File: config.mk
export PLATFORM = asap7
export DESIGN_NAME = ula_muldiv
export DESIGN_NICKNAME = d
export VERILOG_FILES = /design/src/rtl/ula_muldiv_pkg.sv /design/src/rtl/ula_muldiv_step.sv /design/src/rtl/ula_muldiv.sv
export SDC_FILE = /design/constraint.sdc
export NUM_CORES = 1
export LEC_CHECK = 0
export BUFFER_PORTS_ARGS = -buffer_cell BUFx2_ASAP7_75t_R
export CAP_MARGIN = 20
export CORE_ASPECT_RATIO = 1.5
export CORE_UTILIZATION = 41
export CORNER = WC
export CTS_BUF_LIST = BUFx8_ASAP7_75t_R
export CTS_CLUSTER_DIAMETER = 15
export DETAILED_ROUTE_END_ITERATION = 8
export PLACE_DENSITY = 0.65
export SLEW_MARGIN = 20
export SYNTH_ARGS = -nofsm -noshare
export SYNTH_HDL_FRONTEND = slang
export SYNTH_SLANG_ARGS = --single-unit
File: constraint.sdc
# times in ps, capacitances in fF
create_clock -name clk -period 1030 [get_ports clk]
set_input_delay 51.5 -clock clk [delete_from_list [all_inputs] [get_ports clk]]
set_output_delay 51.5 -clock clk [all_outputs]
set_load 5 [all_outputs]
File: src/rtl/ula_muldiv_pkg.sv
// Shared definitions for the iterative RV32M multiply/divide unit:
// funct3 operation codes and FSM state encodings.
package ula_muldiv_pkg;

  typedef enum logic [2:0] {
    MD_MUL    = 3'b000,
    MD_MULH   = 3'b001,
    MD_MULHSU = 3'b010,
    MD_MULHU  = 3'b011,
    MD_DIV    = 3'b100,
    MD_DIVU   = 3'b101,
    MD_REM    = 3'b110,
    MD_REMU   = 3'b111
  } md_op_e;

  typedef enum logic [1:0] {
    ST_IDLE = 2'd0,
    ST_CALC = 2'd1,
    ST_FIX  = 2'd2,
    ST_DONE = 2'd3
  } md_state_e;

endpackage

File: src/rtl/ula_muldiv_step.sv
// One radix-2 iteration: shift-add for multiply, restoring trial subtract for divide.
// {hi, lo} is the 2*XLEN accumulator; m is the multiplicand or divisor magnitude.
module ula_muldiv_step #(
  parameter int unsigned XLEN = 32
) (
  input  logic            is_div,
  input  logic [XLEN-1:0] hi,
  input  logic [XLEN-1:0] lo,
  input  logic [XLEN-1:0] m,
  output logic [XLEN-1:0] hi_next,
  output logic [XLEN-1:0] lo_next
);

  logic [XLEN:0]   sum;
  logic [XLEN:0]   shifted;
  logic [XLEN+1:0] diff;

  always_comb begin
    hi_next = hi;
    lo_next = lo;
    sum     = {1'b0, hi} + ({1'b0, m} & {(XLEN+1){lo[0]}});
    shifted = {hi, lo[XLEN-1]};
    diff    = {1'b0, shifted} - {2'b00, m};
    if (is_div) begin
      // Partial remainder is always < m, so a successful subtract fits in XLEN bits.
      if (!diff[XLEN+1]) begin
        hi_next = diff[XLEN-1:0];
        lo_next = {lo[XLEN-2:0], 1'b1};
      end else begin
        hi_next = shifted[XLEN-1:0];
        lo_next = {lo[XLEN-2:0], 1'b0};
      end
    end else begin
      hi_next = sum[XLEN:1];
      lo_next = {sum[0], lo[XLEN-1:1]};
    end
  end

endmodule

File: src/rtl/ula_muldiv.sv
// Iterative RV32M multiply/divide unit: magnitude datapath over XLEN cycles,
// then sign fix-up and result selection, with a one-cycle done pulse.
module ula_muldiv
  import ula_muldiv_pkg::*;
#(
  parameter int unsigned XLEN  = 32,
  parameter int unsigned CNT_W = 6
) (
  input  logic            clk,
  input  logic            reset,
  input  logic            start_in,
  input  logic [2:0]      select_md,
  input  logic [XLEN-1:0] data1_in,
  input  logic [XLEN-1:0] data2_in,
  output logic            busy_out,
  output logic            done_out,
  output logic [XLEN-1:0] data_out,
  output logic            div_zero
);

  md_state_e       state, state_next;
  md_op_e          op_in, op_q;
  logic            is_div_q, neg_q, dz_q;
  logic [XLEN-1:0] hi_q, lo_q, m_q, dividend_q;
  logic [CNT_W-1:0] cnt_q;
  logic [XLEN-1:0] hi_step, lo_step;

  logic            a_signed, b_signed, a_neg, b_neg, is_div_in;
  logic [XLEN-1:0] a_mag, b_mag;
  logic [2*XLEN-1:0] prod_fix;
  logic [XLEN-1:0] q_fix, r_fix, result_fix;

  always_comb begin
    op_in     = md_op_e'(select_md);
    is_div_in = select_md[2];
    a_signed  = (op_in == MD_MULH) || (op_in == MD_MULHSU) || (op_in == MD_DIV) || (op_in == MD_REM);
    b_signed  = (op_in == MD_MULH) || (op_in == MD_DIV) || (op_in == MD_REM);
    a_neg     = a_signed & data1_in[XLEN-1];
    b_neg     = b_signed & data2_in[XLEN-1];
    a_mag     = a_neg ? -data1_in : data1_in;
    b_mag     = b_neg ? -data2_in : data2_in;
  end

  ula_muldiv_step #(.XLEN(XLEN)) u_step (
    .is_div  (is_div_q),
    .hi      (hi_q),
    .lo      (lo_q),
    .m       (m_q),
    .hi_next (hi_step),
    .lo_next (lo_step)
  );

  always_ff @(posedge clk or posedge reset) begin
    if (reset) state <= ST_IDLE;
    else       state <= state_next;
  end

  always_comb begin
    state_next = state;
    busy_out   = 1'b0;
    done_out   = 1'b0;
    case (state)
      ST_IDLE: if (start_in) state_next = ST_CALC;
      ST_CALC: begin
        busy_out = 1'b1;
        if (cnt_q == CNT_W'(XLEN - 1)) state_next = ST_FIX;
      end
      ST_FIX: begin
        busy_out   = 1'b1;
        state_next = ST_DONE;
      end
      ST_DONE: begin
        busy_out   = 1'b1;
        done_out   = 1'b1;
        state_next = ST_IDLE;
      end
      default: state_next = ST_IDLE;
    endcase
  end

  // A zero divisor bypasses sign fix-up: the magnitude quotient is already all ones.
  always_comb begin
    prod_fix = neg_q ? -{hi_q, lo_q} : {hi_q, lo_q};
    q_fix    = neg_q ? -lo_q : lo_q;
    r_fix    = neg_q ? -hi_q : hi_q;
    case (op_q)
      MD_MUL:                       result_fix = prod_fix[XLEN-1:0];
      MD_MULH, MD_MULHSU, MD_MULHU: result_fix = prod_fix[2*XLEN-1:XLEN];
      MD_DIV, MD_DIVU:              result_fix = dz_q ? '1 : q_fix;
      default:                      result_fix = dz_q ? dividend_q : r_fix;
    endcase
  end

  always_ff @(posedge clk or posedge reset) begin
    if (reset) begin
      op_q       <= MD_MUL;
      is_div_q   <= 1'b0;
      neg_q      <= 1'b0;
      dz_q       <= 1'b0;
      hi_q       <= '0;
      lo_q       <= '0;
      m_q        <= '0;
      dividend_q <= '0;
      cnt_q      <= '0;
      data_out   <= '0;
      div_zero   <= 1'b0;
    end else begin
      case (state)
        ST_IDLE: if (start_in) begin
          op_q       <= op_in;
          is_div_q   <= is_div_in;
          neg_q      <= ((op_in == MD_REM) || (op_in == MD_REMU)) ? a_neg : (a_neg ^ b_neg);
          dz_q       <= is_div_in && (data2_in == '0);
          hi_q       <= '0;
          lo_q       <= is_div_in ? a_mag : b_mag;
          m_q        <= is_div_in ? b_mag : a_mag;
          dividend_q <= data1_in;
          cnt_q      <= '0;
        end
        ST_CALC: begin
          hi_q  <= hi_step;
          lo_q  <= lo_step;
          cnt_q <= cnt_q + 1'b1;
        end
        ST_FIX: begin
          data_out <= result_fix;
          div_zero <= dz_q;
        end
        default: ;
      endcase
    end
  end

endmodule

==> impl_metrics.py, run 1 <==
metrics = {
    "status": {
        "outcome": "finished clean",
    },
    "timing": {
        "setup_violations": 0,
        "maxSlewViolCount": 0,
        "clock_skew_ps": 8.559,
        "max_freq_ghz": 1.181,
        "slew_headroom": 0.2206,
        "worst_slew_pin_slew_ps": 249.4,
        "period_needed_ps": 846.9,
        "finalHoldViolCount": 0,
        "period_share": 0.8223,
        "tns_ps": 0,
        "rsz0062_at_grt": "no",
    },
    "synth": {
        "synthCells": 2297,
        "seq_area_frac_synth": 0.2307,
        "ys_async_sr_fraction": 1.000,
        "ys_ff_latch": 174,
        "avgSynthCellArea_um2": 0.1244,
        "synthesis.area_um2": 285.9,
        "ys_warn_count": 1,
        "synth_cell_types": 42,
        "synthFlopType": "DFFASRHQNx1",
    },
    "grt": {
        "m2_usage": 0.2314,
        "grt_pass1_vias": 20441,
        "grt_pass1_wl_um": 11880,
        "top_usage_layer": "M3",
        "grt_start_max_net_pins": 78,
        "grt_use_m3": 0.2741,
        "globalRouteTotalUtil": 0.1171,
        "overflow": 0,
        "grtUsagem4": 0.01478,
    },
    "layout": {
        "layout-drive-gt1-share": 0.4398,
        "layout_common_cells": "AO21x1 (241), XNOR2x2 (221), AND2x2 (194)",
        "layout_commonest_cell": "AO21x1",
        "synthToLayoutAreaGrowth_pct": 7.457,
        "n_fill_cell": 3493,
        "antennaDiodeCount": 0,
        "nNetsFinal": 2558,
    },
    "setup_path": {
        "startpoint": "hi_q[22]",
        "rr_endpoint": "hi_q[7]",
        "cp-start-kind": "flop",
        "endpoint": "hi_q[7]",
        "worstSetupEndpointType": "flop",
        "cp.required_ps": 1119,
        "rrSetupSlack_ps": 183,
        "worst_ep_arrival_time_ps": 936,
        "worstReg2RegStart": "hi_q[22]",
        "reg2reg_depth": 11,
        "path_class": "flop to flop",
        "worstPathMaxFanout": 24,
    },
    "power_and_ir_drop": {
        "total_power_uw": 2100,
        "power_density_nw_per_um2": 6838,
        "p_leak_uw": 3.198,
        "peakVddDrop_uv": 2116,
    },
    "placed_design": {
        "port_buffers": 104,
        "gp_congestion": 0.6142,
        "place_hpwl_um": 6421,
    },
    "floorplanning": {
        "io_pins": 105,
        "start_util": 0.4140,
        "die_h_um": 34.34,
        "coreArea_um2": 690.5,
        "fp.dieArea_um2": 809.0,
        "rows": 119,
        "die_w_um": 23.56,
    },
    "routing": {
        "vias_per_cell": 8.341,
        "drt-m2-wl_um": 2563,
        "drc_errors": 0,
        "first_pass_iters": 4,
        "drt_iter0_drc": 559,
        "finalWirelength_um": 8055,
        "m3_length_um": 4508,
        "wl_m4_um": 588,
        "ant_nets": 0,
        "num_vias": 22829,
        "routedWlPerCell_um": 2.943,
    },
    "min_path": {
        "hp-class": "input port to async pin",
    },
    "clock_tree": {
        "clk_latency_ps": 102,
        "htree_num_levels": 4,
        "cts_made_buffers": 17,
        "max-clock-path-buffers": 2,
        "clk_pin_slew_ps": 33,
        "clock_tree.root_cell": "BUFx8",
        "cts_setup_buffers": 0,
        "cts.sinks": 174,
        "cts_tree": "built",
    },
    "flow_run": {
        "maxCapViolations": 0,
    },
}
[timing repair]
action / 4_1_cts / 5_1_grt
resized for setup: 0 / 0
hold buffers: 36 / 0
endpoints found under the hold margin: 78 / 0
[area by class of cell]
type / instances / area [µm²] / area share
clock buffers: 18 / 3.149 / 0.01025
clock inverters: 14 / 2.508 / 0.008164
inverters: 145 / 6.488 / 0.02112
multi-input cells: 1786 / 199.4 / 0.6493
flip-flops and latches: 174 / 65.96 / 0.2147
well taps: 238 / 6.940 / 0.02259
tie cells: 174 / 7.611 / 0.02478
repair buffers: 188 / 15.08 / 0.04908
[logic make-up after synthesis]
family | after synthesis | synth area share
and+or+nand+nor | 696 | 0.2196
other | 1 | 0.0001530
DFF | 174 | 0.2307
buffers and inverters | 336 | 0.07141
AOI/OAI and AO/OA | 772 | 0.3024
xor gates and xnor gates | 283 | 0.1592
adders and majority gates | 35 | 0.01658
[metal layers]
metal  share of wire  vias up
M7                 0        -
M2              0.32    12994
M5             0.049        0
M6                 0        0
M4             0.073      193
M3              0.56     1387
M1                 -     8255
[report_power, final]
group	internal [µW]	switching [µW]	total, µW
clock network	53.6	68.4	122
logic	853	728	1580
registers	265	129	394
total	1170	925	2100
[metrics by stage]
stage / cells / hold slack, ps / worst slack [ps] / instance area (µm²) / util
floorplan: 2470 / 66.35 / 125.5 / 293.4 / -
global placement: 2663 / 86.14 / 211.2 / 297.6 / 0.4310
detailed placement: 2663 / 87.75 / 202.6 / 297.6 / 0.4310
CTS: 2731 / 3.407 / 191.7 / 305.9 / 0.4430
global route: 2737 / 5.968 / 162.0 / 307.2 / 0.4448
finish: 2737 / 12.77 / 183.1 / 307.2 / 0.4448
[registers in the layout, summed over array words and instances, names as in the netlist]
| name | cells |
|---|---|
| cnt_q | 6 |
| data_out | 32 |
| div_zero | 1 |
| dividend_q | 32 |
| dz_q | 1 |
| hi_q | 32 |
| lo_q | 32 |
| m_q | 32 |
| neg_q | 1 |
| op_q | 3 |
| state | 2 |
[cell usage after synthesis, types with 2 or more instances]
library cell	number	area share
AO21x1	241	0.074
XNOR2x2	221	0.12
AND2x2	194	0.059
BUFx2	184	0.047
OA21x2	180	0.064
DFFASRHQNx1	174	0.23
INVx1	142	0.022
NAND2x1	135	0.041
OA211x2	92	0.038
NOR2x1	90	0.028
AND3x1	80	0.024
OR3x1	68	0.021
OR2x2	56	0.017
XOR2x2	54	0.030
AO221x1	44	0.022
AOI21x1	42	0.017
OAI21x1	42	0.017
AO32x1	35	0.014
MAJx2	33	0.015
AND4x1	30	0.011
OR4x1	17	0.0061
AO22x1	16	0.0073
OAI22x1	16	0.0082
AO222x2	14	0.0086
AOI22x1	13	0.0066
AND5x1	9	0.0037
OA222x2	8	0.0049
XNOR2x1	8	0.0049
AO31x2	7	0.0057
BUFx3	7	0.0021
OR5x1	7	0.0029
NAND3x1	6	0.0034
OA22x2	6	0.0031
AOI211x1	5	0.0031
AOI221x1	4	0.0029
NOR3x1	4	0.0022
OA31x2	4	0.0031
INVx2	3	0.00061
AO211x2	2	0.0016
FAx1	2	0.0014
[how the worst min path moves through the flow]
stage                     end  slack, ps  cells past startpoint
3_5_place_dp     data_out[23]         88                      1
2_1_floorplan   dividend_q[9]         66                      1
3_3_place_gp     data_out[31]         86                      1
4_1_cts        dividend_q[23]          3                      3
5_1_grt        dividend_q[23]          6                      3
6_report             cnt_q[2]         13                      3
[critical path, cell delays in order (launching register included)]
cell and delay [ps]:
DFFASRHQNx1 154, INVx1 98, OA211x2 89, AO21x1 44
AO21x1 43, AO21x1 45, AO22x1 50, OR3x1 95
BUFx6f 62, AND2x2 47, XNOR2x1 29, AO222x2 67
Note: power is estimated with default switching activity, not from simulation.
==> run 2: changes to the inputs <==
- clock period: 1030 -> 885 ps (I/O delays scaled with it)
==> impl_metrics.py, run 2 (synthesis gave the netlist of run 1 again) <==
metrics = {
    "layout": {
        "nNetsFinal": 2583,
        "layout_commonest_cell": "AO21x1",
        "synthToLayoutAreaGrowth_pct": 7.610,
        "layout_common_cells": "AO21x1 (241), XNOR2x2 (221), BUFx2 (196)",
        "antennaDiodeCount": 0,
        "n_fill_cell": 3439,
        "layout-drive-gt1-share": 0.4447,
        "final_util": 0.4455,
    },
    "power_and_ir_drop": {
        "p_leak_uw": 3.203,
        "peakVddDrop_uv": 2143,
        "seqPwrFrac": 0.183,
        "p_switching_uw": 1084,
        "total_power_uw": 2450,
        "power_density_nw_per_um2": 7965,
        "clkPwrFrac": 0.057,
        "comb_power_share": 0.761,
        "internal_power_uw": 1363,
        "power_switching_share": 0.4425,
    },
    "clock_tree": {
        "cts_hold_buf": 38,
        "max-clock-path-buffers": 2,
        "clock_tree.root_cell": "BUFx8",
        "cts_setup_buffers": 0,
        "htree_num_levels": 4,
        "cts_made_buffers": 17,
        "clk_latency_ps": 100,
        "cts_resized": 0,
        "cts_tree": "built",
        "clk_pin_slew_ps": 31,
        "cts.sinks": 174,
    },
    "grt": {
        "grt_pass1_wl_um": 11990,
        "grt_start_max_net_pins": 70,
        "globalRouteTotalUtil": 0.1189,
        "grt_pass1_vias": 20390,
        "overflow": 0,
    },
    "flow_run": {
        "maxCapViolations": 0,
    },
    "status": {
        "outcome": "finished clean",
    },
    "placed_design": {
        "gp_congestion": 0.6153,
        "place_hpwl_um": 6602,
        "port_buffers": 104,
    },
    "routing": {
        "drc_errors": 0,
        "vias_per_cell": 8.327,
        "first_pass_iters": 6,
        "finalWirelength_um": 8214,
        "ant_nets": 0,
        "num_vias": 22991,
        "drt_iter0_drc": 597,
        "routedWlPerCell_um": 2.975,
    },
    "min_path": {
        "hold_depth": 3,
        "worstHoldStart": "data1_in[18]",
        "hold_end": "dividend_q[18]",
        "hp-class": "input port to flop",
    },
    "timing": {
        "maxSlewViolCount": 0,
        "period_share": 0.9350,
        "rsz0062_at_grt": "no",
        "slew_headroom": 0.1875,
        "max_freq_ghz": 1.208,
        "setup_violations": 0,
        "worst_slew_pin_slew_ps": 260.0,
        "tns_ps": 0,
        "finalHoldViolCount": 0,
        "clock_skew_ps": 8.701,
        "period_needed_ps": 827.5,
    },
    "setup_path": {
        "worstReg2RegStart": "lo_q[0]",
        "rrSetupSlack_ps": 57,
        "reg2reg_depth": 12,
        "cp.required_ps": 976,
        "path_class": "flop to flop",
        "worstPathMaxFanout": 41,
        "worst_ep_arrival_time_ps": 918,
        "cp-start-kind": "flop",
        "rr_endpoint": "hi_q[26]",
        "worstSetupEndpointType": "flop",
    },
    "floorplanning": {
        "fp.dieArea_um2": 809.0,
        "die_h_um": 34.34,
        "die_w_um": 23.56,
        "coreArea_um2": 690.5,
        "io_pins": 105,
        "rows": 119,
        "start_util": 0.4140,
    },
}
## run 2: metrics by stage
| stage | hold WS [ps] | std cells | instance area [µm²] | worst slack (ps) |
|---|---|---|---|---|
| 2_1_floorplan | 59.10 | 2470 | 293.5 | 4.263 |
| 3_3_place_gp | 85.21 | 2690 | 299.6 | 77.42 |
| 3_5_place_dp | 85.42 | 2692 | 299.9 | 68.99 |
| 4_1_cts | 0.9226 | 2761 | 307.6 | 64.24 |
| 5_1_grt | 1.744 | 2761 | 307.6 | 36.59 |
| 6_report | 9.548 | 2761 | 307.6 | 57.48 |
## run 2: power groups by stage
stage	sequential (µW)	combinational, µW	clock (µW)
3_3_place_gp	447	1820	0
2_1_floorplan	370	1710	0
6_report	447	1860	139
5_1_grt	454	1920	146
3_5_place_dp	449	1840	0
4_1_cts	445	1840	140
## run 2: how the worst max path moves through the flow
stage,from,depth (start not counted),slack (ps),endpoint
3_5_place_dp,lo_q[0],12,69,hi_q[26]
4_1_cts,lo_q[0],12,64,hi_q[26]
2_1_floorplan,reset,1,4,cnt_q[0]
5_1_grt,lo_q[0],12,37,hi_q[26]
3_3_place_gp,lo_q[0],12,77,hi_q[26]
6_report,lo_q[0],12,57,hi_q[26]
## run 2: layout make-up
class                   count  area, µm²  area share
multi-input cells        1786      199.4      0.6484
flip-flops and latches    174      65.96      0.2144
repair buffers            213      16.24     0.05280
tie cells                 174      7.611     0.02474
well taps                 238      6.940     0.02256
inverters                 145      6.488     0.02109
clock buffers              18      3.149     0.01024
clock inverters            13      1.779    0.005783
## run 2: worst max-delay path, stage by stage (launching register included)
cell         delay [ps]
DFFASRHQNx1         141
BUFx5                90
BUFx5                94
NOR2x1               43
XNOR2x2              51
AO32x1               57
AO21x1               44
AO221x1              52
AOI21x1              36
OA31x2               55
XNOR2x2              52
AO32x1               47
AO21x1               35
## run 2: per-layer routing
| layer | wire (µm) | track usage |
|---|---|---|
| M7 | 0 | 0 |
| M6 | 0 | 0 |
| M5 | 399 | 0.04232 |
| M4 | 539 | 0.01459 |
| M3 | 4659 | 0.2808 |
| M2 | 2616 | 0.2331 |
